[config.mk]
export PLATFORM = asap7
export DESIGN_NAME = move_tick_gen
export DESIGN_NICKNAME = d
export VERILOG_FILES = /design/src/rtl/elevator_pkg.sv /design/src/rtl/btn_sync_edge.sv /design/src/rtl/move_tick_gen.sv
export SDC_FILE = /design/constraint.sdc
export NUM_CORES = 1
export LEC_CHECK = 0
export BUFFER_PORTS_ARGS = -buffer_cell BUFx2_ASAP7_75t_R
export CAP_MARGIN = 20
export CORE_MARGIN = 2
export CORE_UTILIZATION = 53
export CORNER = BC
export CTS_BUF_LIST = BUFx2_ASAP7_75t_R
export DETAILED_ROUTE_END_ITERATION = 16
export PLACE_DENSITY = 0.78
export SLEW_MARGIN = 20
export SYNTH_ARGS = -nofsm -noshare
export SYNTH_HDL_FRONTEND = slang
export SYNTH_SLANG_ARGS = --single-unit
[constraint.sdc]
# times in ps, capacitances in fF
create_clock -name clk -period 350 [get_ports clk]
set_input_delay 70 -clock clk [delete_from_list [all_inputs] [get_ports clk]]
set_output_delay 70 -clock clk [all_outputs]
set_load 0.5 [all_outputs]
[src/rtl/elevator_pkg.sv]
`default_nettype none
// ============================================================================
// Module : elevator_pkg
// Brief  : Shared types and constants for the elevator movement timebase.
// Rev    : 1.0  initial release
// ============================================================================
package elevator_pkg;

  // Timebase controller states
  typedef enum logic [0:0] {
    ST_RUN  = 1'b0,
    ST_HOLD = 1'b1
  } state_e;

  // Default floor-to-floor periods in clk cycles
  localparam int MOVE_TIME_DEF = 10;
  localparam int FAST_TIME_DEF = 5;

  // Call buttons pull low when pressed
  localparam logic BTN_ACTIVE = 1'b0;

endpackage
`default_nettype wire

[src/rtl/btn_sync_edge.sv]
`default_nettype none
// ============================================================================
// Module : btn_sync_edge
// Brief  : Per-bit 2-FF synchroniser and press-edge detector for raw,
//          asynchronous call buttons. One-cycle pulse per press; a held
//          button does not re-trigger.
// Rev    : 1.0  initial release
// ============================================================================
module btn_sync_edge
  import elevator_pkg::*;
#(
  parameter int NUM_BTN = 3
) (
  input  logic               clk,
  input  logic               rst_n,
  input  logic [NUM_BTN-1:0] btn_raw,
  output logic [NUM_BTN-1:0] fall
);

  localparam logic c_idle = ~BTN_ACTIVE;

  for (genvar i = 0; i < NUM_BTN; i++) begin : g_bit
    logic r_sync1;
    logic r_sync2;
    logic r_prev;

    // Two-stage synchroniser followed by a history flop for edge detection
    always_ff @(posedge clk or negedge rst_n) begin
      if (!rst_n) begin
        r_sync1 <= c_idle;
        r_sync2 <= c_idle;
        r_prev  <= c_idle;
      end else begin
        r_sync1 <= btn_raw[i];
        r_sync2 <= r_sync1;
        r_prev  <= r_sync2;
      end
    end

    assign fall[i] = (r_prev == c_idle) && (r_sync2 == BTN_ACTIVE);
  end

endmodule
`default_nettype wire

[src/rtl/move_tick_gen.sv]
`default_nettype none
// ============================================================================
// Module : move_tick_gen
// Brief  : Floor-to-floor movement timebase. Emits a one-cycle move_tick and
//          toggles move_clk every period (normal or fast), freezes while an
//          emergency stop or overload is active, and restarts the period on
//          a call-button press while the cabin is stationary.
// Rev    : 1.0  initial release
// ============================================================================
module move_tick_gen
  import elevator_pkg::*;
#(
  parameter int NUM_BTN   = 3,
  parameter int CNT_W     = 26,
  parameter int MOVE_TIME = MOVE_TIME_DEF,
  parameter int FAST_TIME = FAST_TIME_DEF,
  parameter int TICK_W    = 8
) (
  input  logic               clk,
  input  logic               rst_n,
  input  logic [NUM_BTN-1:0] call_btn,
  input  logic               moving,
  input  logic               sos_mode,
  input  logic               weight_limit_exceeded,
  input  logic               fast_mode,
  output logic               move_tick,
  output logic               move_clk,
  output logic               halted,
  output logic [TICK_W-1:0]  tick_count,
  output logic [CNT_W-1:0]   cnt_dbg
);

  localparam logic [CNT_W-1:0]  c_move_p = CNT_W'(MOVE_TIME);
  localparam logic [CNT_W-1:0]  c_fast_p = CNT_W'(FAST_TIME);
  localparam logic [CNT_W-1:0]  c_cnt_one = CNT_W'(1);
  localparam logic [TICK_W-1:0] c_tick_one = TICK_W'(1);
  localparam logic [TICK_W-1:0] c_tick_max = {TICK_W{1'b1}};

  logic [NUM_BTN-1:0] w_fall;
  logic               w_press;
  logic               w_restart;
  logic               w_halt_req;
  logic               w_run_en;
  logic               w_terminal;
  logic [CNT_W-1:0]   w_period;

  state_e             r_state;
  state_e             w_state_next;
  logic [CNT_W-1:0]   r_cnt;
  logic [CNT_W-1:0]   r_period;
  logic               r_tick;
  logic               r_mclk;
  logic [TICK_W-1:0]  r_tick_cnt;

  btn_sync_edge #(
    .NUM_BTN (NUM_BTN)
  ) u_btn (
    .clk     (clk),
    .rst_n   (rst_n),
    .btn_raw (call_btn),
    .fall    (w_fall)
  );

  assign w_press    = |w_fall;
  assign w_restart  = w_press & ~moving;
  assign w_halt_req = sos_mode | weight_limit_exceeded;

  // Period selection is only re-evaluated at the start of a period
  assign w_period   = (r_cnt == '0) ? (fast_mode ? c_fast_p : c_move_p) : r_period;
  assign w_terminal = (r_cnt == (w_period - c_cnt_one));

  // State register
  always_ff @(posedge clk or negedge rst_n) begin
    if (!rst_n) r_state <= ST_RUN;
    else        r_state <= w_state_next;
  end

  // Next-state logic: hold while any halt request is present
  always_comb begin
    w_state_next = r_state;
    case (r_state)
      ST_RUN:  if (w_halt_req)  w_state_next = ST_HOLD;
      ST_HOLD: if (!w_halt_req) w_state_next = ST_RUN;
      default: w_state_next = ST_RUN;
    endcase
  end

  // State outputs: counting is allowed only when heading into RUN, so a halt
  // request freezes the counter in the same cycle it appears
  always_comb begin
    halted   = (r_state == ST_HOLD);
    w_run_en = (w_state_next == ST_RUN);
  end

  // Period counter, tick pulse, toggle clock and saturating tick counter
  always_ff @(posedge clk or negedge rst_n) begin
    if (!rst_n) begin
      r_cnt      <= '0;
      r_period   <= c_move_p;
      r_tick     <= 1'b0;
      r_mclk     <= 1'b0;
      r_tick_cnt <= '0;
    end else begin
      r_tick   <= 1'b0;
      r_period <= w_period;
      if (w_restart) begin
        r_cnt      <= '0;
        r_mclk     <= 1'b0;
        r_tick_cnt <= '0;
      end else if (w_run_en) begin
        if (w_terminal) begin
          r_cnt  <= '0;
          r_tick <= 1'b1;
          r_mclk <= ~r_mclk;
          if (r_tick_cnt != c_tick_max) r_tick_cnt <= r_tick_cnt + c_tick_one;
        end else begin
          r_cnt <= r_cnt + c_cnt_one;
        end
      end
    end
  end

  assign move_tick  = r_tick;
  assign move_clk   = r_mclk;
  assign tick_count = r_tick_cnt;
  assign cnt_dbg    = r_cnt;

endmodule
`default_nettype wire

After elaboration in Yosys (flattened, before gate mapping)
Index checks and enable logic that the tools add are counted.

Register bits after elaboration: 72. Bits of input ports: 9. Output and inout port bits: 37. Word-level logic and storage cells: 53.

$add $sub $neg: 3. Equality and inequality tests: 3. Multiplexer cells: 16. Bitwise gates (word level): 7. Reductions and logical operators: 9.

Operators by type and width (number): $mux W26 (4); $mux W8 (4); $add A26 B1 Y26 const B (1); $eq A26 B26 Y1 (1); $logic_not A26 Y1 (1); $sub A26 B1 Y26 const B (1); $add A8 B1 Y8 const B (1); $ne A8 B8 Y1 const B (1); $mux W1 (7); $not A1 Y1 (5); $mux W4 (1); $reduce_bool A2 Y1 (2); $logic_and A1 B1 Y1 (3); $reduce_and A3 Y1 (1); $reduce_or A3 Y1 (1); $ne A2 B2 Y1 const B (1); $reduce_and A2 Y1 (1); $and A1 B1 Y1 (1); $or A1 B1 Y1 (1).

Logic depth before layout (Yosys ltp)
Gate-level depths: netlist of the first run.

Depth after elaboration: 7. Gate-level depth with buffers: 13.

Hierarchy
Synthesis of the first run repeated with hierarchy kept, for this count alone.

Cells, all modules: 489. Area total of the unflattened synthesis: 69.663 µm².

Modules (own cells, without submodules): move_tick_gen (times used 1, cells each 470, area an instance 65.377 µm², sequential area each 23.882 µm²); btn_sync_edge (times used 1, cells each 19, area an instance 4.287 µm², sequential area each 3.412 µm²).

Least setup slack after synthesis of the first run
Ideal clock, no wire load.

Kind: register to register. Start: reg r_cnt[16] (netlist: cnt_dbg[16]). End: reg r_tick_cnt[7] (netlist: tick_count[7]). Setup time: 14.7 ps. Arrival: 315.3 ps. Data required time: 335.3 ps. Path slack: 20.0 ps. Stages on the path, launching flop included: 14. Buffers on the path: 4. Cell sequence: DFFASRHQNx1 > BUFx6f > AND4x1 > AND3x1 > BUFx6f > BUFx6f > AO21x1 > XNOR2x2 > XNOR2x2 > AND5x1 > AND3x1 > BUFx6f > AND5x1 > OA21x2.

Word-level cells in the longest chain between the ends: 6.

RTL lines: from (decl) (RTL line move_tick_gen.sv:49) `logic [CNT_W-1:0] r_cnt;`; from (signal assigned) (RTL line move_tick_gen.sv:117) `r_cnt <= r_cnt + c_cnt_one;`; $logic_not A26 Y1 (RTL line move_tick_gen.sv:69) `assign w_period = (r_cnt == '0) ? (fast_mode ? c_fast_p : c_move_p) : r_period;`; $mux W26 (RTL line move_tick_gen.sv:69); $sub A26 B1 Y26 (RTL line move_tick_gen.sv:70) `assign w_terminal = (r_cnt == (w_period - c_cnt_one));`; $eq A26 B26 Y1 (*) (RTL line move_tick_gen.sv:70); $reduce_bool A2 Y1 (no line) (*); $reduce_and A3 Y1 (no line) (*); to (signal assigned) (RTL line move_tick_gen.sv:115) `if (r_tick_cnt != c_tick_max) r_tick_cnt <= r_tick_cnt + c_tick_one;`; to (decl) (RTL line move_tick_gen.sv:53) `logic [TICK_W-1:0] r_tick_cnt;`.

Mark *: on every way between the ends. The rest lies on a longest branch, timed or not. A chain may end at the register's enable or synchronous reset.

Worst setup path in the final report of the first run
Start: reg r_cnt[13] (netlist: cnt_dbg[13]). End: reg r_tick_cnt[7] (netlist: tick_count[7]).

Same word-level chain as after synthesis.

==> summary.txt, run 1 <==
Cells and area
  • Most frequent cells in the layout: 72 x DFFASRHQNx1, 72 x TIEHIx1, 66 x INVx1, 54 x BUFx2, 50 x BUFx3
  • Share of cells above drive strength 1: roughly a third
  • Util after Layout: roughly 64%
  • Area delta synth->final: 16.0%
  • Ant. Diodes: 0
  • # nets final: 681

GRT
  • Vias in the first global route: between 5,000 and 6,000
  • GRT Residual Overflow: 0
  • Largest net degree at the start of global routing: 38
  • Global Route Usage Sum: 8.04%
  • First-pass GRT wire length: 2.55 mm

Synthesis
  • Mapped cell area: between 70 and 80 um^2
  • Post-synthesis cell count: 525
  • Synth top area share: a little under two fifths
  • Synth top area cells: DFFASRHQNx1 37%, XNOR2x2 9.2%, AND3x1 5.1%, AND4x1 4.6%, INVx1 3.9%
  • Seq cells post-synth: 72
  • Yosys warning total: 1
  • Count of different cell masters after synthesis: 39
  • Syn avg cell area: about 0.14 um^2
  • Leading area contributor after synthesis: DFFASRHQNx1
  • Seq/Total Area, Yosys: 37.2%

Power and ir drop
  • Part of the power in combinational logic: between 40% and 50%
  • Pwr/cell area: around 9000 nW/um^2
  • Switch share: between 40% and 50%
  • Worst VDD drop: between 0.003 and 0.004 V
  • Sw Pwr: ~350 uW
  • Leakage dissipation: between 50 and 60 nW
  • Internal power: 413 uW
  • Clock share of power: roughly a quarter
  • Part of the power in registers: 29.3%

Die
  • Placement Rows: 42
  • Die outline width: approximately 16 um
  • Core ar.: approximately 130 um^2
  • Die Height: around 16 um
  • Die Outline Area: 248 um^2
  • Ports: 46
  • Initial Utilization: 55.4%

Timing
  • WHS: 14.8 ps
  • TNS Setup: 0 ps
  • Final min period: 342 ps
  • Slew @ Worst Pin: about 150 ps
  • Clock Skew: ~4.8 ps
  • Tcrit/Tclk final: 97.6%
  • Final Hold Violating Endpoints: 0
  • Final setup vio count: 0
  • Slew Limit Fails: 0
  • Normalized max-slew margin: 53.7%
  • Fmax: 2930 MHz
  • RSZ-0062 raised after global routing: no

Clock network
  • Clock sinks: 72
  • Worst skew pair latency: approximately 51 ps
  • Hold buffer count at CTS: 0
  • Clk slew on worst S/H paths: 31 ps
  • Max clock buf depth: 2
  • Clock buffer count from CTS: 9
  • TritonCTS clock tree: done
  • Root buf cell: BUFx2
  • Setup bufs post-CTS: 0
  • H-tree depth: 3

Drt
  • Vias post-DR: between 5,000 and 6,000
  • DR WL/cell: 2.10 um
  • DRC violations left: 0
  • DRT Pass-1 Iters: 4
  • Drt initial violations: ~160
  • M4 WL: 181 um
  • Wl on M2: 577 um
  • M3 wire len: about 800 um
  • Post-Route WL: 1.60 mm
  • Antenna-violating nets left: 0
  • Via-per-instance ratio: just over 7

Worst setup path
  • Crit path launch type: flop
  • CP endpoint kind: flop
  • Max Fanout on Critical Path: 27
  • R2R setup slack: 8 ps
  • Crit Path Class: flop to flop
  • Critical path arrival: 380 ps
  • Req. time, crit path: 389 ps

Place
  • Port bufs: 45
  • Final HPWL DP: between 1 and 1.5 mm
  • Placer Congestion: approximately 0.66

Job
  • Max_cap viols: 0

Worst hold path
  • Hold Crit Class: primary input to flop

Run status
  • Status: completed
final timing paths:
| check | startpoint | end | cells after the start |
|---|---|---|---|
| max | cnt_dbg[13] | tick_count[7] | 10 |
| min | call_btn[1] | u_btn.g_bit[1].r_sync1 | 1 |
| max reg2reg | cnt_dbg[13] | tick_count[7] | 10 |
| min reg2reg | u_btn.g_bit[2].r_sync1 | u_btn.g_bit[2].r_sync2 | 1 |
| max in group asynchronous | rst_n | cnt_dbg[22] | 2 |
| min in group asynchronous | rst_n | halted | 1 |
cell usage after synthesis (all sizes together):
cell type  number
AOI22           2
INV            66
AO32            2
AO21           22
OR5             7
OA211           1
DFFASRHQN      72
OA21           10
OAI21          15
AO211           3
AOI21          10
AND2           27
OR4            16
NAND2          24
OA222           1
OAI22           1
NAND3           9
XOR2           10
AND5           15
BUF            33
TIEHI           1
AO31            3
OR3            16
AOI211          4
AO22            3
AND4           33
NOR3            3
OR2            10
NOR2           20
XNOR2          43
AND3           43
state kept, by name (all words and copies together), names as in the netlist:
| signal | count |
|---|---|
| cnt_dbg | 26 |
| r_period | 26 |
| tick_count | 8 |
| u_btn.g_bit.r_prev | 3 |
| u_btn.g_bit.r_sync1 | 3 |
| u_btn.g_bit.r_sync2 | 3 |
| halted | 1 |
| move_clk | 1 |
| move_tick | 1 |
critical path: stages (launching register included):
cell and delay [ps]:
DFFASRHQNx1 48, AND4x1 25, AND4x1 33, BUFx6f 25, AO21x1 20, XNOR2x2 30, XNOR2x2 22, AND5x1 34
AND3x2 35, AND5x1 33, OA21x2 16
what timing repair did:
item | CTS | global route
resized for setup | 0 | 3
endpoints found under the setup margin | 0 | 15
endpoints found under the hold margin | 0 | 0
cell type report:
cell class                 count  area, um^2
fill                         705        47.2
multi-input combinational    353        39.9
tie                           72        3.15
sequential                    72        27.3
clock inverter                 7       0.642
timing repair buffer          98        8.09
inverter                      66        2.89
clock buffer                   9       0.656
tap                           84        2.45
power groups by stage:
| stage | clock network, mW | registers [mW] | logic, mW |
|---|---|---|---|
| CTS | 0.179 | 0.222 | 0.355 |
| finish | 0.177 | 0.223 | 0.359 |
| global placement | 0 | 0.228 | 0.350 |
| detailed placement | 0 | 0.229 | 0.354 |
| global route | 0.189 | 0.224 | 0.374 |
| floorplan | 0 | 0.226 | 0.310 |
per-layer routing:
| layer | part of all wire [%] | track usage [%] |
|---|---|---|
| M7 | 0 | 0 |
| M5 | 2.1 | 2.35 |
| M2 | 36 | 18.0 |
| M4 | 11 | 2.18 |
| M6 | 0 | 0 |
| M3 | 50 | 16.5 |
kinds of logic after synthesis:
group | Yosys count | synth area share [%]
flops | 72 | 37.2
buf+inv | 99 | 8.43
simple gates | 223 | 29.9
compound gates | 77 | 12.8
other cells | 1 | 0.0597
xor+xnor | 53 | 11.6
per-stage QoR:
step | setup slack [ps] | instances | total power, mW | cell area [um^2]
3_5_place_dp | 8.81 | 745 | 0.582 | 83.7
3_3_place_gp | 15.6 | 745 | 0.578 | 83.7
5_1_grt | 1.78 | 761 | 0.786 | 85.0
6_report | 8.45 | 761 | 0.759 | 85.0
2_1_floorplan | 20.0 | 596 | 0.536 | 76.4
4_1_cts | 4.03 | 761 | 0.757 | 85.0
(Power assumes the default switching activity.)
==> run 2, diff against run 1 <==
--- a/config.mk
+++ b/config.mk
@@ -5,14 +5,15 @@
 export SDC_FILE = /design/constraint.sdc
 export NUM_CORES = 1
 export LEC_CHECK = 0
+export ABC_AREA = 1
 export BUFFER_PORTS_ARGS = -buffer_cell BUFx2_ASAP7_75t_R
 export CAP_MARGIN = 20
 export CORE_MARGIN = 2
 export CORE_UTILIZATION = 53
 export CORNER = BC
-export CTS_BUF_LIST = BUFx2_ASAP7_75t_R
+export CTS_BUF_LIST = BUFx16f_ASAP7_75t_R
 export DETAILED_ROUTE_END_ITERATION = 16
-export PLACE_DENSITY = 0.78
+export PLACE_DENSITY = 0.77
 export SLEW_MARGIN = 20
 export SYNTH_ARGS = -nofsm -noshare
 export SYNTH_HDL_FRONTEND = slang
==> run 2 against run 1 <==
The run now ends with setup timing unresolved. Setup slack got worse by 37 ps. Routed wire length increased by 20%. Register-to-register slack got worse by 37 ps. Non-clock buffer count increased by 86. Critical endpoint is now cnt_dbg[14]. Sequential power increased by 13%. Clock power increased by 130%. Die area increased by 15%. Critical path type unchanged. Worst hold slack improved by 15 ps. Power increased by 69%. Count of clock-buffer cells in the layout unchanged. First-iteration DRC count decreased by 59%. Cell count increased by 32%.
==> summary.txt, run 2 <==
Run status
  • Status: finished with violations
  • Failing checks: setup timing

GRT
  • M3 Use GR: 18.7% (+2.3 points)
  • Global Route Usage Sum: 8.34% (+0.30 points)
  • Gr busiest metal: M3
  • GR Layer Usage M2: 17.4% (-0.63 points)
  • GRT Residual Overflow: 0 (unchanged)
  • Largest net degree at the start of global routing: 29 (-24%)
  • First-pass GRT wire length: 3.05 mm (+20%)
  • Vias in the first global route: 6,109 (+22%)
  • M4 global-route usage: 2.39% (+0.21 points)

Drt
  • Wl on M2: 637 um (+10%)
  • Via-per-instance ratio: 6.29 (-12%)
  • Post-Route WL: 1.92 mm (+20%)
  • DRT Pass-1 Iters: 4 (unchanged)
  • Antenna-violating nets left: 0 (unchanged)
  • DRC violations left: 0 (unchanged)
  • DR WL/cell: 1.90 um (-9.3%)
  • M4 WL: 190 um (+5.0%)
  • M3 wire len: 1.05 mm (+31%)
  • Vias post-DR: 6,340 (+16%)
  • Drt initial violations: 67 (-59%)

Timing
  • Normalized max-slew margin: 61.2% (+7.4 points)
  • Slew Limit Fails: 0 (unchanged)
  • WHS: 30.3 ps (+15.5 ps)
  • Slack of the critical path: -28.8 ps (-37.3 ps)
  • Fmax: 2640 MHz (-9.8%)
  • Slew @ Worst Pin: 124 ps (-23.8 ps)
  • Clock Skew: 5.51 ps (+0.729 ps)
  • Final Hold Violating Endpoints: 0 (unchanged)
  • Tcrit/Tclk final: 108% (+11 points)
  • RSZ-0062 raised after global routing: yes
  • Final min period: 379 ps (+37.3 ps)
  • TNS Setup: -872 ps (-872 ps)
  • Final setup vio count: 35 (+35)

Synthesis
  • Yosys warning total: 1 (unchanged)
  • Leading area contributor after synthesis: DFFASRHQNx1
  • Async set-reset flop share out of synthesis: 100% (unchanged)
  • Seq cells post-synth: 72 (unchanged)
  • Ys flop type: DFFASRHQNx1
  • Count of different cell masters after synthesis: 33 (-15%)
  • Syn avg cell area: 0.133 um^2 (-4.5%)
  • Mapped cell area: 87.8 um^2 (+20%)
  • Count leader, synth: INVx1
  • Synth cell count leaders: 114 x INVx1, 108 x NAND2x1, 89 x NOR2x1, 72 x DFFASRHQNx1, 36 x NAND3x1
  • Synth top area cells: DFFASRHQNx1 31%, NAND2x1 11%, NOR2x1 8.9%, NAND3x1 6.6%, INVx1 5.7%
  • Post-synthesis cell count: 658 (+25%)
  • Synth top area share: 31.1% (-6.1 points)
  • Seq/Total Area, Yosys: 31.1% (-6.1 points)

Clock network
  • Clock sinks: 72 (unchanged)
  • Root buf cell: BUFx16f
  • H-tree depth: 3 (unchanged)
  • Clock buffer count from CTS: 9 (unchanged)
  • TritonCTS clock tree: done
  • Clk slew on worst S/H paths: 10 ps (-21 ps)
  • Max clock buf depth: 2 (unchanged)
  • Worst skew pair latency: 41 ps (-10 ps)
  • Hold buffer count at CTS: 0 (unchanged)

Power and ir drop
  • Pwr/cell area: 11,300 nW/um^2 (+27%)
  • Internal power: 746 uW (+81%)
  • Switch share: 41.7% (-3.9 points)
  • Total chip power: 1.28 mW (+69%)
  • Sw Pwr: 534 uW (+55%)
  • Worst VDD drop: 0.00440 V (+31%)
  • Part of the power in registers: 19.6% (-9.7 points)
  • Part of the power in combinational logic: 48.8% (+1.5 points)
  • Leakage dissipation: 75.3 nW (+48%)
  • Clock share of power: 31.5% (+8.2 points)

Die
  • Placement Rows: 47 (+12%)
  • Ports: 46 (unchanged)
  • Die outline width: 16.9 um (+7.0%)
  • Core ar.: 162 um^2 (+23%)
  • Die Height: 16.9 um (+7.0%)
  • Initial Utilization: 54.0% (-1.4 points)
  • Die Outline Area: 285 um^2 (+15%)

Cells and area
  • Share of cells above drive strength 1: 34.9% (+1.2 points)
  • Most frequent cells in the layout: 118 x BUFx3, 113 x INVx1, 103 x NAND2x1, 85 x NOR2x1
  • Area delta synth->final: 28.6%
  • # nets final: 918 (+35%)
  • Util after Layout: 69.5% (+5.2 points)
  • Ant. Diodes: 0 (unchanged)
  • Most common cell after layout, fill and taps aside: BUFx3

Worst setup path
  • Crit path launch type: flop
  • Crit path top cell by count: NAND2x1
  • Crit Path Class: flop to flop
  • Crit path max-delay cell type: DFFASRHQNx1
  • Critical path cell sequence: NAND2x1 -> NOR2x1 -> NAND2x2 -> NOR2x2 -> NAND2x2 -> OAI21x1 -> NAND2x1 -> NOR3x2 -> BUFx3 -> NAND3x1 -> NAND2x1 -> NAND2x1 -> NOR3x1 -> NAND2x1 -> NOR2x1 -> AOI21x1 -> BUFx4f -> AND3x4
  • CP peak stage delay: 48 ps (about the same)
  • CP endpoint kind: flop
  • Critical path arrival: 401 ps (+21 ps)
  • Req. time, crit path: 372 ps (-16 ps)
  • Max Fanout on Critical Path: 8 (-70%)

Worst hold path
  • Hold Crit Class: primary input to flop

Place
  • Port bufs: 45 (unchanged)
  • Placer Congestion: 0.576 (-13%)
  • Final HPWL DP: 1.55 mm (+20%)

Job
  • Max_cap viols: 0 (unchanged)
run 2: cell count changes after synthesis, moves of 20 or more:
cell / delta
NAND2x1: +84
NOR2x1: +69
INVx1: +48
XNOR2x2: -37
AND3x1: -33
AND4x1: -31
NAND3x1: +27
AOI21x1: +24
OAI21x1: +20
XOR2x2: +20
run 2: area by class of cell:
| cell class | count | area, um^2 |
|---|---|---|
| clock buffer | 9 | 2.89 |
| clock inverter | 7 | 0.846 |
| fill | 725 | 49.5 |
| inverter | 119 | 5.31 |
| multi-input combinational | 451 | 54.0 |
| sequential | 72 | 27.3 |
| tap | 94 | 2.74 |
| tie | 72 | 3.15 |
| timing repair buffer | 184 | 16.6 |
run 2: power by group through the flow:
stage | sequential [mW] | combinational (mW) | clock [mW]
floorplan | 0.251 | 0.421 | 0
CTS | 0.252 | 0.623 | 0.405
finish | 0.251 | 0.625 | 0.404
global placement | 0.254 | 0.584 | 0
global route | 0.253 | 0.650 | 0.414
detailed placement | 0.255 | 0.592 | 0
run 2: critical path, delay by kind of cell, from the launching register on:
family / cells / cell delay, ps
flops: 1 / 48
simple gates: 14 / 219
buf+inv: 2 / 46
compound gates: 2 / 42
run 2: final timing paths:
kind | endpoint | slack [ps] | start | cells after the start
worst max-delay path | cnt_dbg[14] | -29 | cnt_dbg[18] | 18
worst min-delay path | u_btn.g_bit[0].r_sync1 | 30 | call_btn[0] | 1
worst max register to register | cnt_dbg[14] | -29 | cnt_dbg[18] | 18
worst min register to register | u_btn.g_bit[1].r_sync2 | 30 | u_btn.g_bit[1].r_sync1 | 1
max in group asynchronous | cnt_dbg[14] | 219 | rst_n | 2
min in group asynchronous | r_period[19] | 42 | rst_n | 1
run 2: metal layers:
layer | share of wire [%] | up-vias
M7 | 0 | -
M6 | 0 | 0
M5 | 2.1 | 0
M4 | 9.9 | 48
M3 | 55 | 367
M2 | 33 | 3478
M1 | - | 2447
run 2: stage by stage:
| step | setup WS, ps | std cells | area (um^2) |
|---|---|---|---|
| 2_1_floorplan | -54.0 | 729 | 91.1 |
| 3_3_place_gp | -22.5 | 978 | 107 |
| 3_5_place_dp | -25.5 | 978 | 107 |
| 4_1_cts | -25.0 | 1003 | 112 |
| 5_1_grt | -41.7 | 1008 | 113 |
| 6_report | -28.8 | 1008 | 113 |
run 2: kinds of logic (layout without fill, tap and decap cells):
group | after synthesis | count (layout) | synth area share, %
other | 1 | 72 | 0.0498
buffers and inverters | 134 | 319 | 8.34
flip-flops | 72 | 72 | 31.1
AND/OR/NAND/NOR | 318 | 318 | 41.5
AO/OA/AOI/OAI | 96 | 96 | 12.2
XOR/XNOR | 37 | 37 | 6.79
run 2: repair_timing:
item,in CTS,in global routing
setup buffers,7,6
endpoints found under the hold margin,0,0
pin swaps,19,17
gates resized for setup,16,9
endpoints found under the setup margin,35,36
cloned,2,0
==> run 3, diff against run 2 <==
--- a/config.mk
+++ b/config.mk
@@ -11,7 +11,7 @@
 export CORE_MARGIN = 2
 export CORE_UTILIZATION = 53
 export CORNER = BC
-export CTS_BUF_LIST = BUFx16f_ASAP7_75t_R
+export CTS_BUF_LIST = BUFx2_ASAP7_75t_R BUFx4_ASAP7_75t_R BUFx8_ASAP7_75t_R
 export DETAILED_ROUTE_END_ITERATION = 16
 export PLACE_DENSITY = 0.77
 export SLEW_MARGIN = 20
==> run 3 against run 2 <==
The run still ends with setup timing unresolved. Clock power shrank 49%. Critical path depth grew 3. Cell count is essentially flat. Die area is the same. Sequential share of layout area grew 0.44 points. Non-clock buffer count shrank 1. Global-route usage shrank 0.15 points. Flip-flop and latch count is the same. Count of clock-buffer cells in the layout is the same. Via count shrank 1.9%. Largest power group unchanged.
==> summary.txt, run 3 (same netlist as run 2, synthesis figures left out) <==
Power and ir drop
  • Total chip power: 1.08 mW (-16%)
  • Worst VDD drop: 0.00295 V (-33%)
  • Pwr/cell area: 9760 nW/um^2 (-14%)
  • Leakage dissipation: 73.1 nW (-3.0%)

Clock network
  • TritonCTS clock tree: done
  • Clock sinks: 72 (unchanged)
  • H-tree depth: 3 (unchanged)
  • Root buf cell: BUFx4
  • Hold buffer count at CTS: 0 (unchanged)
  • Max clock buf depth: 2 (unchanged)
  • Clk slew on worst S/H paths: 20 ps (+10 ps)
  • Worst skew pair latency: 49 ps (+9 ps)
  • Clock buffer count from CTS: 9 (unchanged)

Place
  • DP Area: 107 um^2 (unchanged)
  • Final HPWL DP: 1.55 mm (unchanged)
  • Placer Congestion: 0.576 (unchanged)
  • Worst Setup Slack post-DPL: -25.5 ps (unchanged)
  • Port bufs: 45 (unchanged)

Cells and area
  • Share of cells above drive strength 1: 34.8% (-0.071 points)
  • # nets final: 917 (-0.11%)
  • Area of the multi-input gates: 54.0 um^2 (unchanged)
  • Area delta synth->final: 26.3%
  • Post-route cell area: 111 um^2 (-1.8%)
  • Most common cell after layout, fill and taps aside: BUFx3
  • Filler Cells Inserted: 759 (+4.7%)
  • Most frequent cells in the layout: 116 x BUFx3, 113 x INVx1, 102 x NAND2x1, 86 x NOR2x1
  • Seq. cell area: 27.3 um^2 (unchanged)
  • Ant. Diodes: 0 (unchanged)

GRT
  • Largest net degree at the start of global routing: 29 (unchanged)
  • Global Route Usage Sum: 8.19% (-0.15 points)
  • GRT Residual Overflow: 0 (unchanged)
  • First-pass GRT wire length: 3.00 mm (-1.8%)
  • Vias in the first global route: 6,060 (-0.80%)

Run status
  • Status: finished with violations
  • Failing checks: setup timing

Timing
  • Slew Limit Fails: 0 (unchanged)
  • Final min period: 377 ps (-2.25 ps)
  • Clock Skew: 3.79 ps (-1.72 ps)
  • Slew @ Worst Pin: 125 ps (+0.683 ps)
  • RSZ-0062 raised after global routing: yes
  • WHS: 17.4 ps (-12.8 ps)
  • Slack of the critical path: -26.6 ps (+2.25 ps)
  • Fmax: 2660 MHz (+0.60%)
  • Final Hold Violating Endpoints: 0 (unchanged)
  • Normalized max-slew margin: 61.0% (-0.21 points)
  • Tcrit/Tclk final: 108% (-0.64 points)
  • Final setup vio count: 35 (unchanged)

Drt
  • M3 wire len: 1.02 mm (-2.7%)
  • DR WL/cell: 1.86 um (-2.2%)
  • DRC violations left: 0 (unchanged)
  • Via-per-instance ratio: 6.18 (-1.8%)
  • Vias post-DR: 6,222 (-1.9%)
  • Post-Route WL: 1.87 mm (-2.3%)
  • Antenna-violating nets left: 0 (unchanged)
  • M4 WL: 196 um (+3.2%)
  • Drt initial violations: 77 (+15%)
  • DRT Pass-1 Iters: 4 (unchanged)
  • Wl on M2: 618 um (-3.0%)

Job
  • Max_cap viols: 0 (unchanged)

Worst setup path
  • Critical path arrival: 412 ps (+11 ps)
  • Req. time, crit path: 385 ps (+13 ps)
  • Max Fanout on Critical Path: 6 (-2)
  • Crit path launch type: flop
  • CP endpoint kind: flop
  • Crit Path Class: flop to flop

Die
  • Die outline width: 16.9 um (unchanged)
  • Ports: 46 (unchanged)
  • Initial Utilization: 54.0% (unchanged)
  • Die Outline Area: 285 um^2 (unchanged)
  • Die Height: 16.9 um (unchanged)
  • Placement Rows: 47 (unchanged)
  • Core ar.: 162 um^2 (unchanged)

Worst hold path
  • Hold Crit Class: primary input to flop
run 3: cell count changes in the layout (fill, tap and decap cells not counted), sizes merged:
cell / delta
BUF: -1
run 3: routing by layer:
| metal | GRT usage [%] | share of wire, % | vias to the layer above |
|---|---|---|---|
| M7 | 0 | 0 | - |
| M6 | 0 | 0 | 0 |
| M5 | 1.54 | 2.0 | 0 |
| M4 | 2.54 | 10 | 51 |
| M3 | 18.5 | 54 | 334 |
| M2 | 16.8 | 33 | 3393 |
| M1 | - | - | 2444 |
run 3: power by group:
part / internal (mW) / switching [mW]
registers: 0.227 / 0.0217
clock network: 0.0754 / 0.131
logic: 0.271 / 0.355
run 3: metrics by stage:
stage / TNS (ps) / std cells / util, %
final: -777 / 1007 / 68.3
after floorplan: -1553 / 729 / -
after CTS: -653 / 1003 / 67.9
after detailed placement: -750 / 978 / 65.7
after global routing: -1261 / 1007 / 68.3
after global placement: -616 / 978 / 65.7
run 3: worst paths after layout:
kind	startpoint	to	slack (ps)	cells past startpoint
max	cnt_dbg[22]	cnt_dbg[10]	-27	21
min	call_btn[0]	u_btn.g_bit[0].r_sync1	17	1
max reg2reg	cnt_dbg[22]	cnt_dbg[10]	-27	21
min reg2reg	u_btn.g_bit[1].r_sync1	u_btn.g_bit[1].r_sync2	30	1
max in group asynchronous	rst_n	cnt_dbg[15]	233	2
min in group asynchronous	rst_n	r_period[19]	30	1
run 3: final cells by class:
cell class | instances | area share [%]
clock buffers | 9 | 0.829
clock inverters | 7 | 0.763
inverters | 119 | 4.77
multi-input cells | 451 | 48.7
flip-flops and latches | 72 | 24.6
well taps | 94 | 2.47
tie cells | 72 | 2.84
repair buffers | 183 | 15.0
run 3: timing repair:
item / 4_1_cts / 5_1_grt
resized for setup: 21 / 3
endpoints found under the setup margin: 36 / 36
gates cloned: 1 / 0
setup buffers: 8 / 5
pin swaps: 24 / 24
run 3: worst max-delay path, stage by stage (launching register included):
cell and delay [ps]:
DFFASRHQNx1 51, NAND2x2 15, NOR2x2 12, NAND2x2 12, NOR2x2 12, NAND2x2 20
BUFx6f 19, OAI21x1 12, INVx2 12, BUFx6f 14, NOR2x2 9, NAND2x2 13
NOR2x2 19, AOI21x1 14, INVx1 9, AOI21x1 10, NOR2x1 12, NAND2x1 11
NOR2x1 13, AOI21x1 22, BUFx3 25, AND3x4 20
